Note: the PDK is modified. The flow below ran on ASAP7 with modified .lib files, in which the cells' delays, pin capacitances and power were randomly rescaled. The results are therefore not those of the original ASAP7. The other PDK files (.lef, .gds, wire RC) are unchanged.

<file path="src/rtl/bus_arbiter_mux.sv">
// Four-master round-robin bus arbiter with an owner-selected slave mux.
// A stall watchdog forces the bus free after TIMEOUT_CYCLES stalled access cycles.
module bus_arbiter_mux #(
    parameter int TIMEOUT_CYCLES = 255
) (
    input  logic        clk,
    input  logic        reset,
    input  logic        m0_req_,
    input  logic [31:0] m0_addr,
    input  logic        m0_as_,
    input  logic        m0_rw,
    input  logic [31:0] m0_wr_data,
    input  logic        m1_req_,
    input  logic [31:0] m1_addr,
    input  logic        m1_as_,
    input  logic        m1_rw,
    input  logic [31:0] m1_wr_data,
    input  logic        m2_req_,
    input  logic [31:0] m2_addr,
    input  logic        m2_as_,
    input  logic        m2_rw,
    input  logic [31:0] m2_wr_data,
    input  logic        m3_req_,
    input  logic [31:0] m3_addr,
    input  logic        m3_as_,
    input  logic        m3_rw,
    input  logic [31:0] m3_wr_data,
    output logic        m0_grnt_,
    output logic        m1_grnt_,
    output logic        m2_grnt_,
    output logic        m3_grnt_,
    output logic [31:0] s_addr,
    output logic        s_as_,
    output logic        s_rw,
    output logic [31:0] s_wr_data,
    input  logic        s_rdy_,
    output logic        bus_timeout
);
    localparam logic [7:0] TMO_LAST = 8'(TIMEOUT_CYCLES - 1);

    typedef enum logic {IDLE, GRANT} state_t;

    logic [3:0]       req_n, as_n, rw;
    logic [3:0][31:0] addr, wr_data;

    assign req_n   = {m3_req_, m2_req_, m1_req_, m0_req_};
    assign as_n    = {m3_as_, m2_as_, m1_as_, m0_as_};
    assign rw      = {m3_rw, m2_rw, m1_rw, m0_rw};
    assign addr    = {m3_addr, m2_addr, m1_addr, m0_addr};
    assign wr_data = {m3_wr_data, m2_wr_data, m1_wr_data, m0_wr_data};

    state_t     state, state_nxt;
    logic [1:0] owner, owner_nxt, last_owner, last_nxt;
    logic [7:0] stall_cnt, cnt_nxt;
    logic [3:0] grnt_n, grnt_nxt;
    logic       to_nxt, found, stall;
    logic [1:0] win, cand;

    always_comb begin
        state_nxt = state;
        owner_nxt = owner;
        last_nxt  = last_owner;
        cnt_nxt   = 8'd0;
        to_nxt    = 1'b0;
        found     = 1'b0;
        win       = last_owner;
        cand      = last_owner;
        stall     = 1'b0;

        // Search starts one past the last owner; i=4 wraps back to it.
        for (int i = 1; i <= 4; i++) begin
            cand = last_owner + 2'(i);
            if (!found && !req_n[cand]) begin
                found = 1'b1;
                win   = cand;
            end
        end

        case (state)
            IDLE: begin
                if (found) begin
                    state_nxt = GRANT;
                    owner_nxt = win;
                end
            end
            GRANT: begin
                stall = !as_n[owner] && s_rdy_;
                // Timeout wins over a simultaneous release so the pulse is never lost.
                if (stall && stall_cnt == TMO_LAST) begin
                    to_nxt    = 1'b1;
                    state_nxt = IDLE;
                    last_nxt  = owner;
                end else if (req_n[owner]) begin
                    state_nxt = IDLE;
                    last_nxt  = owner;
                end else if (stall) begin
                    cnt_nxt = stall_cnt + 8'd1;
                end
            end
            default: state_nxt = IDLE;
        endcase

        grnt_nxt = 4'hF;
        if (state_nxt == GRANT) grnt_nxt[owner_nxt] = 1'b0;
    end

    always_ff @(posedge clk) begin
        if (reset) begin
            state       <= IDLE;
            owner       <= 2'd0;
            last_owner  <= 2'd3;
            stall_cnt   <= 8'd0;
            grnt_n      <= 4'hF;
            bus_timeout <= 1'b0;
        end else begin
            state       <= state_nxt;
            owner       <= owner_nxt;
            last_owner  <= last_nxt;
            stall_cnt   <= cnt_nxt;
            grnt_n      <= grnt_nxt;
            bus_timeout <= to_nxt;
        end
    end

    assign {m3_grnt_, m2_grnt_, m1_grnt_, m0_grnt_} = grnt_n;

    always_comb begin
        s_addr    = 32'd0;
        s_as_     = 1'b1;
        s_rw      = 1'b1;
        s_wr_data = 32'd0;
        if (state == GRANT) begin
            s_addr    = addr[owner];
            s_as_     = as_n[owner];
            s_rw      = rw[owner];
            s_wr_data = wr_data[owner];
        end
    end
endmodule

</file>
<file path="config.mk">
export PLATFORM = asap7
export DESIGN_NAME = bus_arbiter_mux
export DESIGN_NICKNAME = d
export VERILOG_FILES = /design/src/rtl/bus_arbiter_mux.sv
export SDC_FILE = /design/constraint.sdc
export NUM_CORES = 1
export LEC_CHECK = 0
export BUFFER_PORTS_ARGS = -buffer_cell BUFx2_ASAP7_75t_R
export CAP_MARGIN = 40
export CORE_MARGIN = 1.5
export CORE_UTILIZATION = 44
export CORNER = WC
export CTS_CLUSTER_SIZE = 30
export DETAILED_ROUTE_END_ITERATION = 10
export PLACE_DENSITY = 0.91
export SLEW_MARGIN = 30
export SYNTH_ARGS = -nofsm -noshare
export SYNTH_HDL_FRONTEND = slang
export SYNTH_SLANG_ARGS = --single-unit
export WC_NLDM_LIB_FILES = /design/modified/asap7sc7p5t_AO_RVT_SS_nldm_211120.lib /design/modified/asap7sc7p5t_INVBUF_RVT_SS_nldm_220122.lib /design/modified/asap7sc7p5t_OA_RVT_SS_nldm_211120.lib /design/modified/asap7sc7p5t_SIMPLE_RVT_SS_nldm_211120.lib /design/modified/asap7sc7p5t_SEQ_RVT_SS_nldm_220123.lib
</file>
<file path="constraint.sdc">
# times in ps, capacitances in fF
create_clock -name clk -period 900 [get_ports clk]
set_clock_uncertainty 15 [all_clocks]
set_input_delay 135 -clock clk [delete_from_list [all_inputs] [get_ports clk]]
set_output_delay 135 -clock clk [all_outputs]
set_load 1 [all_outputs]
</file>
<file path="asap7_excerpts/config.mk">
# Some lines of asap7/config.mk
# A value set with ?= is a default, which the design's own settings replace.
export DONT_USE_CELLS          = *x1p*_ASAP7* *xp*_ASAP7*
export DONT_USE_CELLS          += SDF* ICG*
export IO_PLACER_H             ?= M4
export IO_PLACER_V             ?= M5
export PLACE_DENSITY ?= 0.60
export MIN_ROUTING_LAYER       ?= M2
export MIN_CLK_ROUTING_LAYER   ?= M4
export MAX_ROUTING_LAYER       ?= M7
</file>
<file path="asap7_excerpts/tech.lef">
# Some lines of asap7/lef/asap7_tech_1x_201209.lef
LAYER M1
  TYPE ROUTING ;
  DIRECTION VERTICAL ;
  PITCH 0.036 ;
  WIDTH 0.018 ;
END M1
LAYER M2
  TYPE ROUTING ;
  DIRECTION HORIZONTAL ;
  WIDTH 0.018 ;
  PITCH 0.045 0.036 ;
END M2
LAYER M3
  TYPE ROUTING ;
  DIRECTION VERTICAL ;
  PITCH 0.036 ;
  WIDTH 0.018 ;
END M3
LAYER M4
  TYPE ROUTING ;
  DIRECTION HORIZONTAL ;
  PITCH 0.048 ;
  WIDTH 0.024 ;
END M4
LAYER M5
  TYPE ROUTING ;
  DIRECTION VERTICAL ;
  PITCH 0.048 ;
  WIDTH 0.024 ;
END M5
LAYER M6
  TYPE ROUTING ;
  DIRECTION HORIZONTAL ;
  PITCH 0.064 ;
  WIDTH 0.032 ;
END M6
LAYER M7
  TYPE ROUTING ;
  DIRECTION VERTICAL ;
  PITCH 0.064 ;
  WIDTH 0.032 ;
  TYPE ROUTING ;
  DIRECTION VERTICAL ;
END M7
# Some lines of asap7/lef/asap7sc7p5t_28_R_1x_220121a.lef
SITE asap7sc7p5t
  CLASS CORE ;
  SIZE 0.054 BY 0.270 ;
END asap7sc7p5t
</file>
<file path="asap7_excerpts/setRC.tcl">
# Some lines of asap7/setRC.tcl
# Resistance in kohm and capacitance in fF, per um of wire. Final timing uses extracted values instead.
set_layer_rc -layer M2 -resistance 4.62311E-02 -capacitance 1.84542E-01
set_layer_rc -layer M3 -resistance 3.63251E-02 -capacitance 1.53955E-01
set_layer_rc -layer M4 -resistance 2.03083E-02 -capacitance 1.89434E-01
set_layer_rc -layer M5 -resistance 1.93005E-02 -capacitance 1.71593E-01
set_layer_rc -layer M6 -resistance 1.18619E-02 -capacitance 1.76146E-01
set_layer_rc -layer M7 -resistance 1.25311E-02 -capacitance 1.47030E-01
set_wire_rc -signal -resistance 3.23151E-02 -capacitance 1.73323E-01
set_wire_rc -clock -resistance 5.13971E-02 -capacitance 1.44549E-01
</file>
<file path="asap7_excerpts/modified/cells.lib">
/* Modified .lib (not the original ASAP7 values) */
/* Excerpt of the modified library that the flow read. Cells: for some kinds of gate, the type with
   the most instances after synthesis of run 1. It also covers part of the worst setup path after
   synthesis of run 1. Delay tables are given for some arcs of that path, cut to the rows and
   columns near its slews and loads. Of an arc's conditions, only those that set its delay on the
   path are kept. The other tables are samples, cut to their first index points. All files have the
   units and conditions of the first. Other cells, attributes and tables are omitted. */
/* /design/modified/asap7sc7p5t_AO_RVT_SS_nldm_211120.lib (modified) */
library (asap7sc7p5t_AO_RVT_SS_nldm_211120) {
  delay_model : table_lookup;
  capacitive_load_unit (1,ff);
  leakage_power_unit : "1pW";
  time_unit : "1ps";
  voltage_unit : "1V";
  input_threshold_pct_fall : 50;
  input_threshold_pct_rise : 50;
  nom_voltage : 0.63;
  output_threshold_pct_fall : 50;
  output_threshold_pct_rise : 50;
  slew_lower_threshold_pct_fall : 10;
  slew_lower_threshold_pct_rise : 10;
  slew_upper_threshold_pct_fall : 90;
  slew_upper_threshold_pct_rise : 90;
  lu_table_template (delay_template_7x7_x1) {
    variable_1 : input_net_transition;
    variable_2 : total_output_net_capacitance;
  }
  power_lut_template (power_template_7x7_x1) {
    variable_1 : input_transition_time;
    variable_2 : total_output_net_capacitance;
  }
  cell (AO21x1_ASAP7_75t_R) {
    area : 0.08748;
    leakage_power () {
      value : 877.564;
    }
    pin (Y) {
      direction : output;
      function : "(A1 * A2) + (B)";
      timing () {
        related_pin : "B";
        timing_sense : positive_unate;
        timing_type : combinational;
        when : "(!A1 * A2)";
        cell_fall (delay_template_7x7_x1) {
          index_1 ("5, 10, 20");
          index_2 ("0.72, 1.44");
          values ( \
            "32.8586, 37.7248", \
            "34.1843, 39.037", \
            "36.6457, 41.5105" \
          );
        }
      }
      internal_power () {
        related_pin : "B";
        when : "(!A1 * !A2)";
        rise_power (power_template_7x7_x1) {
          index_1 ("5, 10, 20");
          index_2 ("0.72, 1.44, 2.88");
          values ( \
            "0.0916498, 0.0946564, 0.0969541", \
            "0.088995, 0.0921179, 0.0946327", \
            "0.0841139, 0.086877, 0.0900058" \
          );
        }
      }
    }
    pin (A1) {
      direction : input;
      capacitance : 0.478491;
      rise_capacitance : 0.478491;
      fall_capacitance : 0.471566;
    }
    pin (A2) {
      direction : input;
      capacitance : 0.491274;
      rise_capacitance : 0.491053;
      fall_capacitance : 0.491274;
    }
    pin (B) {
      direction : input;
      capacitance : 0.492101;
      rise_capacitance : 0.488567;
      fall_capacitance : 0.492101;
    }
  }
}
/* /design/modified/asap7sc7p5t_INVBUF_RVT_SS_nldm_220122.lib (modified) */
library (asap7sc7p5t_INVBUF_RVT_SS_nldm_211120) {
  lu_table_template (delay_template_7x7_x1) {
    variable_1 : input_net_transition;
    variable_2 : total_output_net_capacitance;
  }
  cell (BUFx2_ASAP7_75t_R) {
    area : 0.0729;
    leakage_power () {
      value : 886.373;
    }
    pin (Y) {
      direction : output;
      function : "A";
      timing () {
        related_pin : "A";
        timing_sense : positive_unate;
        timing_type : combinational;
        cell_fall (delay_template_7x7_x1) {
          index_1 ("10, 20, 40, 80");
          index_2 ("1.44, 2.88");
          values ( \
            "54.5765, 63.1924", \
            "61.3026, 69.949", \
            "74.3799, 83.0406", \
            "95.0201, 104.255" \
          );
        }
      }
    }
    pin (A) {
      direction : input;
      capacitance : 0.633125;
      rise_capacitance : 0.633125;
      fall_capacitance : 0.632969;
    }
  }
  cell (INVx1_ASAP7_75t_R) {
    area : 0.04374;
    leakage_power () {
      value : 530.369;
    }
    pin (Y) {
      direction : output;
      function : "!A";
      timing () {
        related_pin : "A";
        timing_sense : negative_unate;
        timing_type : combinational;
        cell_rise (delay_template_7x7_x1) {
          index_1 ("5, 10");
          index_2 ("0.72, 1.44, 2.88");
          values ( \
            "12.3207, 18.1329, 29.6096", \
            "14.5148, 20.3671, 31.857" \
          );
        }
      }
    }
    pin (A) {
      direction : input;
      capacitance : 0.549828;
      rise_capacitance : 0.549828;
      fall_capacitance : 0.549206;
    }
  }
}
/* /design/modified/asap7sc7p5t_OA_RVT_SS_nldm_211120.lib (modified) */
library (asap7sc7p5t_OA_RVT_SS_nldm_211120) {
  lu_table_template (delay_template_7x7_x1) {
    variable_1 : input_net_transition;
    variable_2 : total_output_net_capacitance;
  }
  power_lut_template (power_template_7x7_x1) {
    variable_1 : input_transition_time;
    variable_2 : total_output_net_capacitance;
  }
  cell (OA211x2_ASAP7_75t_R) {
    area : 0.11664;
    leakage_power () {
      value : 1750.88;
    }
    pin (Y) {
      direction : output;
      function : "(A1 * B * C) + (A2 * B * C)";
      timing () {
        related_pin : "B";
        timing_sense : positive_unate;
        timing_type : combinational;
        when : "(A1 * A2 * C)";
        cell_fall (delay_template_7x7_x1) {
          index_1 ("10, 20, 40");
          index_2 ("1.44, 2.88");
          values ( \
            "61.4369, 68.4714", \
            "65.0558, 72.0874", \
            "72.9934, 80.0203" \
          );
        }
      }
      internal_power () {
        related_pin : "C";
        when : "(!A1 * A2 * B)";
        rise_power (power_template_7x7_x1) {
          index_1 ("5, 10, 20");
          index_2 ("1.44, 2.88");
          values ( \
            "0.236495, 0.242692", \
            "0.235383, 0.241598", \
            "0.233424, 0.240134" \
          );
        }
      }
    }
    pin (A1) {
      direction : input;
      capacitance : 0.457043;
      rise_capacitance : 0.454555;
      fall_capacitance : 0.457043;
    }
    pin (A2) {
      direction : input;
      capacitance : 0.486217;
      rise_capacitance : 0.486217;
      fall_capacitance : 0.485763;
    }
    pin (B) {
      direction : input;
      capacitance : 0.368591;
      rise_capacitance : 0.368591;
      fall_capacitance : 0.363534;
    }
    pin (C) {
      direction : input;
      capacitance : 0.378908;
      rise_capacitance : 0.378908;
      fall_capacitance : 0.371952;
    }
  }
}
/* /design/modified/asap7sc7p5t_SIMPLE_RVT_SS_nldm_211120.lib (modified) */
library (asap7sc7p5t_SIMPLE_RVT_SS_nldm_211120) {
  lu_table_template (delay_template_7x7_x1) {
    variable_1 : input_net_transition;
    variable_2 : total_output_net_capacitance;
  }
  power_lut_template (power_template_7x7_x1) {
    variable_1 : input_transition_time;
    variable_2 : total_output_net_capacitance;
  }
  cell (AND2x2_ASAP7_75t_R) {
    area : 0.08748;
    leakage_power () {
      value : 1513.17;
    }
    pin (Y) {
      direction : output;
      function : "(A * B)";
      timing () {
        related_pin : "A";
        timing_sense : positive_unate;
        timing_type : combinational;
        cell_fall (delay_template_7x7_x1) {
          index_1 ("20, 40, 80");
          index_2 ("1.44, 2.88");
          values ( \
            "41.8842, 47.5861", \
            "50.7737, 56.4542", \
            "65.3282, 71.2906" \
          );
        }
      }
      internal_power () {
        related_pin : "B";
        rise_power (power_template_7x7_x1) {
          index_1 ("5, 10, 20");
          index_2 ("1.44, 2.88, 5.76");
          values ( \
            "0.223545, 0.233286, 0.241936", \
            "0.220811, 0.229906, 0.238794", \
            "0.215094, 0.223518, 0.231909" \
          );
        }
      }
    }
    pin (A) {
      direction : input;
      capacitance : 0.460921;
      rise_capacitance : 0.460921;
      fall_capacitance : 0.450269;
    }
    pin (B) {
      direction : input;
      capacitance : 0.5051;
      rise_capacitance : 0.504585;
      fall_capacitance : 0.5051;
    }
  }
  cell (NAND2x1_ASAP7_75t_R) {
    area : 0.08748;
    leakage_power () {
      value : 367.164;
    }
    pin (Y) {
      direction : output;
      function : "(!A) + (!B)";
      timing () {
        related_pin : "A";
        timing_sense : negative_unate;
        timing_type : combinational;
        cell_rise (delay_template_7x7_x1) {
          index_1 ("5, 10, 20");
          index_2 ("0.72, 1.44");
          values ( \
            "24.9087, 32.8069", \
            "27.6448, 35.6108", \
            "33.5316, 41.4493" \
          );
        }
      }
    }
    pin (A) {
      direction : input;
      capacitance : 1.08213;
      rise_capacitance : 1.08213;
      fall_capacitance : 1.04413;
    }
    pin (B) {
      direction : input;
      capacitance : 1.0816;
      rise_capacitance : 1.08149;
      fall_capacitance : 1.0816;
    }
  }
  cell (NOR2x1_ASAP7_75t_R) {
    area : 0.08748;
    leakage_power () {
      value : 784.467;
    }
    pin (Y) {
      direction : output;
      function : "(!A * !B)";
      timing () {
        related_pin : "A";
        timing_sense : negative_unate;
        timing_type : combinational;
        cell_rise (delay_template_7x7_x1) {
          index_1 ("5, 10");
          index_2 ("0.72, 1.44, 2.88");
          values ( \
            "17.8492, 23.8013, 35.5757", \
            "19.9383, 25.9346, 37.7573" \
          );
        }
      }
    }
    pin (A) {
      direction : input;
      capacitance : 0.864989;
      rise_capacitance : 0.840045;
      fall_capacitance : 0.864989;
    }
    pin (B) {
      direction : input;
      capacitance : 0.879202;
      rise_capacitance : 0.879202;
      fall_capacitance : 0.877617;
    }
  }
  cell (OR2x2_ASAP7_75t_R) {
    area : 0.08748;
    leakage_power () {
      value : 993.676;
    }
    pin (Y) {
      direction : output;
      function : "(A) + (B)";
      timing () {
        related_pin : "B";
        timing_sense : positive_unate;
        timing_type : combinational;
        cell_fall (delay_template_7x7_x1) {
          index_1 ("10, 20");
          index_2 ("1.44, 2.88, 5.76");
          values ( \
            "43.166, 49.4324, 59.7641", \
            "46.5539, 52.835, 63.1687" \
          );
        }
      }
    }
    pin (A) {
      direction : input;
      capacitance : 0.444652;
      rise_capacitance : 0.436764;
      fall_capacitance : 0.444652;
    }
    pin (B) {
      direction : input;
      capacitance : 0.457612;
      rise_capacitance : 0.457612;
      fall_capacitance : 0.456666;
    }
  }
  cell (XOR2x2_ASAP7_75t_R) {
    area : 0.16038;
    leakage_power () {
      value : 1579.93;
    }
    pin (Y) {
      direction : output;
      function : "(A * !B) + (!A * B)";
      timing () {
        related_pin : "A";
        timing_sense : positive_unate;
        timing_type : combinational;
        when : "!B";
        cell_rise (delay_template_7x7_x1) {
          index_1 ("5, 10");
          index_2 ("1.44, 2.88");
          values ( \
            "51.5106, 61.0315", \
            "53.7819, 63.2825" \
          );
        }
      }
    }
    pin (A) {
      direction : input;
      capacitance : 0.847255;
      rise_capacitance : 0.783507;
      fall_capacitance : 0.847255;
    }
    pin (B) {
      direction : input;
      capacitance : 0.901156;
      rise_capacitance : 0.901156;
      fall_capacitance : 0.893152;
    }
  }
}
/* /design/modified/asap7sc7p5t_SEQ_RVT_SS_nldm_220123.lib (modified) */
library (asap7sc7p5t_SEQ_RVT_SS_nldm_220123) {
  lu_table_template (delay_template_7x7) {
    variable_1 : input_net_transition;
    variable_2 : total_output_net_capacitance;
  }
  cell (DFFHQNx1_ASAP7_75t_R) {
    area : 0.2916;
    leakage_power () {
      value : 1731.53;
    }
    pin (QN) {
      direction : output;
      function : "IQN";
      timing () {
        related_pin : "CLK";
        timing_sense : non_unate;
        timing_type : rising_edge;
        cell_fall (delay_template_7x7) {
          index_1 ("5, 10");
          index_2 ("5.76, 11.52");
          values ( \
            "166.241, 213.663", \
            "169.018, 216.433" \
          );
        }
      }
    }
    pin (CLK) {
      direction : input;
      capacitance : 0.522566;
      rise_capacitance : 0.522483;
      fall_capacitance : 0.522566;
    }
    pin (D) {
      direction : input;
      capacitance : 0.613929;
      rise_capacitance : 0.613929;
      fall_capacitance : 0.606829;
    }
    ff (IQN,IQNN) {
      clocked_on : "CLK";
      next_state : "!D";
    }
  }
}
</file>
Results with the modified .lib:
# The excerpt's cells in the synthesized netlist of run 1
# synth_cells_by_type
cell_type	n	total_area_um2
AND2x2	134	11.722
AO21x1	131	11.460
BUFx2	105	7.654
OA211x2	69	8.048
OR2x2	68	5.949
INVx1	19	0.831
DFFHQNx1	18	5.249
NAND2x1	16	1.400
NOR2x1	4	0.350
XOR2x2	2	0.321
types not in the excerpt (16)	53	5.788
total	619	58.772

# Cell delays on the worst setup path before layout of run 1
# OpenSTA, ideal clock, no wires.
# synth_path_start
path_kind	flip-flop to output port
launch_clk_at_ps	0.0
# synth_arcs
cell_type	pins	edges	in_slew_ps	output_load_fF	cell_delay_ps	t_out_ps
DFFHQNx1	CLK->QN	rise->fall	0.0	6.76	171.7	171.7
BUFx6f	A->Y	fall->fall	137.9	6.17	111.4	283.1
BUFx3	A->Y	fall->fall	43.4	4.50	82.8	365.9
AND2x2	A->Y	fall->fall	42.9	0.49	48.1	414.0
AO21x1	B->Y	fall->fall	13.8	0.46	33.4	447.3
OR2x2	B->Y	fall->fall	14.1	0.36	39.9	487.2
OA211x2	B->Y	fall->fall	16.2	0.63	59.7	546.9
BUFx2	A->Y	fall->fall	23.1	1.00	60.7	607.6
# synth_capture
arrival_time_ps	607.6
t_required_ps	750.0
path_slack_ps	142.4

Results with the modified .lib:
==> results.md, run 1 <==
- Status: finished, violations left
- Failing checks: negative setup slack
- Adder-cell share of the synthesized area: 0%
- Peak fanout along the critical path: 21
- Die Height: 14.6 um
- Top FF cell, synth: DFFHQNx1
- XOR/XNOR Fraction of Synth Area: less than 1%
- Fraction of layout cells with a size suffix above 1: 75.3%
- Comb power frac: 77.6%
- CTS tree: built
- Synth Register Bits: 18
- Final layout net count: 1147
- Fillers: 657
- Period utilisation layout: 105%
- Final Setup Violations: 65
- WP data required: around 750 ps
- Async S/R FF share, synth: 0%
- Pin count of the biggest net entering global routing: 71
- CP Launch Type: register
- Reg power frac: between 10% and 20%
- WL M3: 965 um
- IO buf count: around 340
- Setup crit end kind: primary output
- Pre-CTS setup slack: 77.3 ps
- GRT overflow: 0
- Cell at the root of the clock tree: BUFx4
- WP data arrival: 794 ps
- Total Routed Length: approximately 2300 um
- Die width: 14.6 um
- Vias in the first global route: roughly 6000
- DR vias: 6626
- Hpwl dp: 1740 um
- Synth Area per Inst: 0.0949 um^2
- Row count: 42
- First-pass GRT wire length: 3210 um
- Post-DR wirelength/cell: 2.38 um
- Sequential fraction of the synthesis area: 8.93%
- Pwr/cell area: 2530 nW/um^2
- Num CTS Buffers: 3
- Tmin final: around 940 ps
- Slew @ Worst Pin: 201 ps
- Clk Latency, worst-skew pair: 148 ps
- Vias/cell: 6.92
- Yosys warns: 1
- Final hold vios: 0
- IO Pins: 342
- Slew HR: 37.2%
- Mapped cell area: ~59 um^2
- Drt first pass iters: 4
- Switch Pwr: around 0.000056 W
- Power Internal: 0.000160 W
- Simple-gate portion of the synthesized area: between 30 and 40%
- Antenna cells: 0
- CTS Sinks: 18
- Leakage power: 668 nW
- H-tree level count: 1
- CTS Hold Bufs: 0
- Synth unique cells: 26
- Final setup margin: -44.5 ps
- DRT iter0 DRCs: 172
- Clock slew at reported path FFs: 61 ps
- Largest family of logic cells by synthesized area: compound AO/OA/AOI/OAI gates
- Max Slew Vio Count: 0
- Hold Crit Class: input port to register
- Total design power: between 0.0002 and 0.00025 W
- Clock Path Buffers: 2
- GRT Overall Usage: 11.8%
- RSZ-0062 raised after global routing: true
- Core footprint: 130 um^2
- Max Fclk: 1060 MHz
- Peak supply drop: 1.58 mV
- Switching Fraction: 26.0%
- Kind of critical path: register to primary output
- Routability-driven placement congestion ratio: 0.602
- Synthesized Nets: 890
- Routed Antenna Nets: 0
- Clock share of power: 6.2%
- Area grow syn2layout: 45.5%
- WL M4: between 300 and 400 um
- DRC Markers: 0
- Syn Inst Count: 619
- Compound-Gate Fraction of Synth Area: 37.4%
- Initial Utilization: 45.1%
- M2 wire length: 663 um
- Die footprint: between 200 and 250 um^2
- Maxcap violations: 0
## power groups by stage
stage                     logic (W)  clock network (W)  registers (W)
after global routing       0.000173          0.0000138      0.0000353
after global placement     0.000139                  0      0.0000365
final                      0.000168          0.0000133      0.0000352
after CTS                  0.000156          0.0000133      0.0000350
after floorplan            0.000114                  0      0.0000356
after detailed placement   0.000141                  0      0.0000366
## logic make-up after synthesis
logic type	Yosys count
AO/OA/AOI/OAI	220
XOR/XNOR	2
flip-flops	18
buffers and inverters	137
AND/OR/NAND/NOR	242
## path summary, 6_finish.rpt
check / start / endpoint / slack, ps / cells past startpoint
setup / recovery: owner[1]$_SDFF_PP0_ / s_wr_data[3] / -44 / 7
setup reg to reg: owner[1]$_SDFF_PP0_ / stall_cnt[0]$_SDFF_PP0_ / 149 / 7
hold / removal: s_rdy_ / bus_timeout$_SDFF_PP0_ / 27 / 2
hold reg to reg: stall_cnt[5]$_SDFF_PP0_ / stall_cnt[5]$_SDFF_PP0_ / 157 / 2
## flip-flops by register name, indices dropped and copies added, names as in the netlist
register / flops
stall_cnt: 8
state: 1
owner: 2
bus_timeout: 1
last_owner: 2
grnt_n: 4
## layout make-up
class                      count  area (um^2)  share of cell area [%]
multi-input combinational    464         43.9                    51.4
tap                           84         2.45                    2.86
timing repair buffer         368         32.2                    37.6
sequential                    18         5.31                    6.20
inverter                      20         1.25                    1.47
timing repair inverter         1       0.0875                   0.102
clock buffer                   3        0.306                   0.358
## critical path, stage by stage (launching register included)
cell and delay, ps:
DFFHQNx3 209, BUFx12f 99, BUFx12f 76, AND2x2 48, AO21x1 40, OR2x2 44, OA211x2 65, BUFx6f 58
## metal layers
layer | track usage (%) | up-vias | share of wire, %
M1 | - | 2563 | -
M2 | 22.3 | 3185 | 29
M3 | 21.3 | 670 | 42
M4 | 7.14 | 208 | 17
M5 | 7.47 | 0 | 11
M6 | 0 | 0 | 0
M7 | 0 | - | 0
## what timing repair did
item | 4_1_cts | 5_1_grt
setup buffers | 4 | 2
resized for setup | 72 | 48
cloned | 5 | 3
endpoints found under the setup margin | 65 | 66
## through the flow
| stage | hold WS [ps] | std cells | TNS, ps | util [%] | instance area (um^2) |
|---|---|---|---|---|---|
| final | 27.2 | 958 | -2038 | 65.6 | 85.5 |
| after global routing | 25.5 | 958 | -3060 | 65.6 | 85.5 |
| after CTS | 29.8 | 951 | -1913 | 63.3 | 82.6 |
| after detailed placement | 154 | 939 | 0 | 60.5 | 78.9 |
| after global placement | 149 | 937 | 0 | 60.3 | 78.6 |
| after floorplan | 132 | 619 | 0 | - | 58.8 |
## synth_stat cells, types with 5 or more instances
cell type,count,share of area [%]
OA211x2,69,14
NAND2x1,16,2.4
OR2x2,68,10
BUFx3,10,1.5
DFFHQNx1,18,8.9
BUFx2,105,13
INVx1,19,1.4
AND3x1,5,0.74
AND2x2,134,20
AO21x1,131,19
OA21x2,6,1.0
OR3x1,7,1.0
## cell usage in the layout (no fill, tap or decap), drive strengths merged
master     n
OR3        7
AOI22      3
OR5        2
OR4        3
XOR2       2
OA211     69
OA21       6
CKINVDC    1
AND3       5
INV       20
AO221      4
BUF      371
AO22       1
NAND2     16
AND2     134
NOR2       4
AND4       1
OR2       68
AO21     131
DFFHQN    18
AOI21      2
AND5       2
OAI21      4
Note: power is estimated with default switching activity, not from simulation.
==> inputs of run 2 (changes only) <==
--- a/config.mk
+++ b/config.mk
@@ -12,7 +12,7 @@
 export CORNER = WC
 export CTS_CLUSTER_SIZE = 30
 export DETAILED_ROUTE_END_ITERATION = 10
-export PLACE_DENSITY = 0.91
+export PLACE_DENSITY = 0.92
 export SLEW_MARGIN = 30
 export SYNTH_ARGS = -nofsm -noshare
 export SYNTH_HDL_FRONTEND = slang
Results with the modified .lib:
==> run 2 against run 1 <==
The flow still finishes with violations (negative setup slack). Non-clock buffer count is 6 lower. First-iteration DRC count is 20% higher. Total power rose by 2.6%. Fmax fell by 0.21%. Combinational power up 3%. Setup slack worse by 2.0 ps. Via count is essentially flat. Final cell count down 0.63%. Design area grew 0.97%. Critical path type unchanged.
==> results.md, run 2 (same netlist as run 1, synthesis figures left out) <==
- Regs by FF count: stall_cnt (8), grnt_n (4)
- Antenna cells: 0
- Pin count of the biggest net entering global routing: 72
- Commonest non-fill, non-tap cell in the layout: BUFx2
- Core footprint: ~130 um^2
- Crit path largest cell delay: around 190 ps
- GRT overflow: 0
- IO Pins: 342
- DRC Markers: 0
- CTS Hold Bufs: 0
- WL M3: 967 um
- CTS tree: built
- Clock Path Buffers: 2
- RR Startpoint: owner[1]$_SDFF_PP0_
- Cell at the root of the clock tree: BUFx4
- Fraction of layout cells with a size suffix above 1: 75.1%
- Slowest-stage cell, CP: DFFHQNx3
- Status: finished, violations left
- Largest Register: stall_cnt
- Drt first pass iters: 4
- Slew HR: 25.0%
- Post-DR wirelength/cell: 2.35 um
- Most frequent cells in the layout: 286 x BUFx2, 130 x AO21x1, 122 x AND2x2
- Num CTS Buffers: 3
- Peak supply drop: 1.63 mV
- Final setup margin: -46.5 ps
- Crit path cell chain: BUFx12f -> INVx6 -> BUFx16f -> AO21x1 -> OR2x2 -> OA211x2 -> BUFx2
- Final Setup Violations: 66
- Die width: ~15 um
- Routability-driven placement congestion ratio: 0.602
- DR vias: 6630
- CP Launch Type: register
- Reg2reg end: grnt_n[2]$_SDFF_PP1_
- Worst Setup EP: s_wr_data[6]
- Kind of critical path: register to primary output
- WL M4: 396 um
- Tmin final: 946 ps
- Delay-heaviest family, CP: buffers and inverters
- Setup TNS: -2320 ps
- First-pass GRT wire length: 3210 um
- R2R cell count: 9
- Final core utilization: 66.2%
- Initial Utilization: between 40% and 50%
- Slew @ Worst Pin: about 240 ps
- Vias/cell: roughly 7
- Finished Cell Area: 86.4 um^2
- IO buf count: 341
- Hold Crit Class: input port to register
- Hpwl dp: 1680 um
- Max reg flops: 8
- Vias in the first global route: roughly 6300
- Pwr/cell area: between 2000 and 3000 nW/um^2
- Routed Antenna Nets: 0
- Maxcap violations: 0
- GRT Overall Usage: about an eighth
- CP Launch Point: owner[1]$_SDFF_PP0_
- Area grow syn2layout: 47.0%
- Final layout net count: approximately 1100
- Peak fanout along the critical path: 71
- Clock slew at reported path FFs: 59 ps
- WP data required: 750 ps
- WP data arrival: approximately 800 ps
- Max Fclk: between 1000 and 1500 MHz
- Leakage power: between 600 and 700 nW
- DP Area: roughly 78 um^2
- H-tree level count: 1
- R2r setup slk: 126 ps
- Die Height: approximately 15 um
- Buf/Inv on CP: 4
- RSZ-0062 raised after global routing: true
- Die footprint: 212 um^2
- Period utilisation layout: 105%
- Number of cells on the critical path: 7
- Setup crit end kind: primary output
- Max Slew Vio Count: 0
- Failing checks: negative setup slack
- Clk Latency, worst-skew pair: 149 ps
- M2 wire length: 637 um
- DRT iter0 DRCs: 207
- CTS Sinks: 18
- Final hold vios: 0
- Row count: 42
- Total Routed Length: 2240 um
[run 2: cell types whose count changed in the layout (fill, tap and decap cells not counted), sizes merged]
cell,delta
INV,+1
BUF,-6
CKINVDC,-1
[run 2: repair_timing]
item / CTS / global route
endpoints found under the hold margin: 0 / 0
gates cloned: 7 / 1
resized for setup: 100 / 46
pin swaps: 1 / 8
setup buffers: 3 / 3
endpoints found under the setup margin: 65 / 66
[run 2: through the flow]
stage	power (W)	worst slack, ps	hold slack [ps]	std cells
after floorplan	0.000150	142	132	619
after global placement	0.000175	85.2	149	934
after detailed placement	0.000176	83.6	149	934
after CTS	0.000212	-45.4	28.9	948
after global routing	0.000228	-62.7	24.9	952
final	0.000222	-46.5	29.7	952
[run 2: layout make-up]
cell class                 instances  area (um^2)
multi-input combinational        464         44.6
fill                             631         44.1
timing repair buffer             362         32.7
sequential                        18         5.31
tap                               84         2.45
inverter                          20         1.02
clock buffer                       3        0.306
clock inverter                     1       0.0437
[run 2: worst min-delay path by stage]
stage | slack (ps) | cells past startpoint | start | to
after floorplan | 132 | 1 | s_rdy_ | bus_timeout$_SDFF_PP0_
after global placement | 149 | 2 | stall_cnt[2]$_SDFF_PP0_ | stall_cnt[2]$_SDFF_PP0_
after detailed placement | 149 | 2 | stall_cnt[2]$_SDFF_PP0_ | stall_cnt[2]$_SDFF_PP0_
after CTS | 29 | 2 | s_rdy_ | bus_timeout$_SDFF_PP0_
after global routing | 25 | 2 | s_rdy_ | bus_timeout$_SDFF_PP0_
final | 30 | 2 | s_rdy_ | bus_timeout$_SDFF_PP0_
[run 2: routing by layer]
metal  vias up  part of all wire, %  GRT usage [%]
M1        2550                    -              -
M2        3226                   28           21.8
M3         665                   43           22.0
M4         189                   18           7.05
M5           0                   11           7.00
M6           0                    0              0
M7           -                    0              0
[run 2: worst register-to-register path: stages, from the launching register on]
cell and delay (ps):
DFFHQNx3 211, BUFx6f 99, BUFx16f 75, NAND2x2 33, OA211x2 47, AO21x2 37
BUFx2 70, BUFx2 64, AO221x1 61, OR3x1 41
[run 2: power breakdown]
part	total, W	internal (W)	switching [W]
clock network	0.0000139	0.00000763	0.00000631
registers	0.0000350	0.0000336	0.00000141
logic	0.000173	0.000123	0.0000493
==> inputs of run 3 (changes only) <==
--- a/config.mk
+++ b/config.mk
@@ -12,7 +12,7 @@
 export CORNER = WC
 export CTS_CLUSTER_SIZE = 30
 export DETAILED_ROUTE_END_ITERATION = 10
-export PLACE_DENSITY = 0.92
+export PLACE_DENSITY = 0.88
 export SLEW_MARGIN = 30
 export SYNTH_ARGS = -nofsm -noshare
 export SYNTH_HDL_FRONTEND = slang
Results with the modified .lib:
==> run 3 against run 2 <==
The run still ends with negative setup slack unresolved. Largest cell class unchanged. First-iteration DRC count is 19% lower. Fmax hardly changed. Global-route usage is 0.63 points higher. Final cell count is 1.1% higher. Non-clock buffer count is 8 higher.
==> results.md, run 3 (same netlist as run 1, synthesis figures left out) <==
- Routed Antenna Nets: 0
- Crit path largest cell delay: around 210 ps
- M2 wire length: 736 um
- RSZ-0062 raised after global routing: true
- CP Launch Type: register
- WL M3: a little over 1000 um
- RR Startpoint: owner[1]$_SDFF_PP0_
- Failing checks: negative setup slack
- Maxcap violations: 0
- Power Internal: 0.000171 W
- Slowest-stage cell, CP: DFFHQNx3
- Final layout net count: 1150
- Switching Fraction: 25.8%
- Setup crit end kind: primary output
- Vias in the first global route: 6250
- Total Routed Length: 2370 um
- Multi-input combinational cell area: around 45 um^2
- Final hold vios: 0
- R2r setup slk: around 120 ps
- Clock slew at reported path FFs: 64 ps
- Max Fclk: between 1000 and 1500 MHz
- Regs by FF count: stall_cnt (8), grnt_n (4)
- Delay-heaviest family, CP: buffers and inverters
- Fraction of layout cells with a size suffix above 1: 75.3%
- Routability-driven placement congestion ratio: 0.621
- Row count: 42
- Comb power frac: 78.7%
- Final setup margin: -46.1 ps
- Hpwl dp: 1700 um
- DRC Markers: 0
- Peak supply drop: 1.31 mV
- Core footprint: 130 um^2
- Buf/Inv on CP: 3
- Tmin final: 946 ps
- Die width: 14.6 um
- Max reg flops: 8
- Slew @ Worst Pin: about 180 ps
- Hold Crit Class: input port to register
- WL M4: 391 um
- DP Area: 78.5 um^2
- WP data required: 750 ps
- Drt first pass iters: 4
- DR vias: 6800
- Kind of critical path: register to primary output
- Die footprint: 212 um^2
- CTS Sinks: 18
- Crit path cell chain: BUFx6f -> BUFx12f -> AND2x2 -> AO21x1 -> OR2x2 -> OA211x2 -> BUFx6f
- Finished Cell Area: 88.8 um^2
- Vias/cell: 7.07
- Largest Register: stall_cnt
- Pwr/cell area: 2610 nW/um^2
- Hold Path End: bus_timeout$_SDFF_PP0_
- IO buf count: between 300 and 400
- Reg2reg end: stall_cnt[2]$_SDFF_PP0_
- Clock Path Buffers: 2
- Cell at the root of the clock tree: BUFx4
- Reg power frac: 15.1%
- R2R cell count: 7
- GRT Overall Usage: 12.4%
- Max Slew Vio Count: 0
- Num CTS Buffers: 3
- Fillers: 640
- WP data arrival: 796 ps
- DRT iter0 DRCs: around 170
- Antenna cells: 0
- IO Pins: 342
- Worst hold start: s_rdy_
- Peak fanout along the critical path: 25
- Period utilisation layout: 105%
- Setup TNS: -2378 ps
- Slew HR: 45.0%
- CTS tree: built
- Number of cells on the critical path: 7
- Most frequent cells in the layout: 279 x BUFx2, 131 x AO21x1, 120 x AND2x2
- Leakage power: 727 nW
- CTS Hold Bufs: 0
- GRT overflow: 0
- Pin count of the biggest net entering global routing: 71
- CP most frequent cell: BUFx6f
- Clock share of power: 6.2%
- First-pass GRT wire length: 3360 um
- Commonest non-fill, non-tap cell in the layout: BUFx2
- Cells on Worst Hold Path: 2
- Initial Utilization: 45.1%
- Switch Pwr: 0.0000597 W
- Status: finished, violations left
- Post-DR wirelength/cell: approximately 2.5 um
- Final Setup Violations: 64
- Storage element area: 5.31 um^2
- Area grow syn2layout: 51.1%
- Clk Latency, worst-skew pair: 148 ps
- H-tree level count: 1
- Die Height: 14.6 um
==> run 3: worst max-delay path by stage <==
stage | endpoint | slack (ps) | start
6_report | s_wr_data[7] | -46 | owner[1]$_SDFF_PP0_
5_1_grt | s_addr[19] | -63 | owner[1]$_SDFF_PP0_
4_1_cts | s_wr_data[22] | -41 | owner[1]$_SDFF_PP0_
3_5_place_dp | s_wr_data[1] | 81 | owner[1]$_SDFF_PP0_
3_3_place_gp | s_wr_data[4] | 82 | owner[1]$_SDFF_PP0_
2_1_floorplan | s_addr[0] | 142 | owner[1]$_SDFF_PP0_
==> run 3: stage by stage <==
stage | worst slack, ps | hold slack, ps | total power (W) | std cells | utilization, %
after floorplan | 142 | 132 | 0.000150 | 619 | -
after global routing | -63.0 | 21.0 | 0.000238 | 962 | 68.1
final | -46.1 | 23.6 | 0.000232 | 962 | 68.1
after detailed placement | 80.8 | 152 | 0.000177 | 936 | 60.2
after CTS | -41.3 | 24.3 | 0.000222 | 951 | 66.1
after global placement | 82.4 | 148 | 0.000176 | 936 | 60.2
==> run 3: timing repair <==
action,in CTS,in global routing
hold endpoints to repair,0,0
gates cloned,5,5
setup buffers,6,0
pin swaps,9,7
resized for setup,158,17
setup endpoints to repair,65,66
==> run 3: metal layers <==
| metal | part of all wire, % | vias up | track usage [%] |
|---|---|---|---|
| M1 | - | 2570 | - |
| M2 | 31 | 3318 | 24.2 |
| M3 | 42 | 727 | 23.1 |
| M4 | 16 | 183 | 6.54 |
| M5 | 10 | 2 | 7.00 |
| M6 | 0 | 0 | 0 |
| M7 | 0 | - | 0 |
==> run 3: layout make-up <==
cell class,instances,area share (%)
clock buffer,3,0.345
clock inverter,1,0.0657
inverter,20,1.25
multi-input combinational,464,50.3
sequential,18,5.98
tap,84,2.76
timing repair buffer,370,39.2
timing repair inverter,2,0.197
==> run 3: power groups by stage <==
stage	clock network (W)	registers [W]	logic (W)
floorplan	0	0.0000356	0.000114
global placement	0	0.0000364	0.000139
detailed placement	0	0.0000365	0.000140
CTS	0.0000143	0.0000350	0.000172
global route	0.0000150	0.0000352	0.000187
finish	0.0000143	0.0000351	0.000182
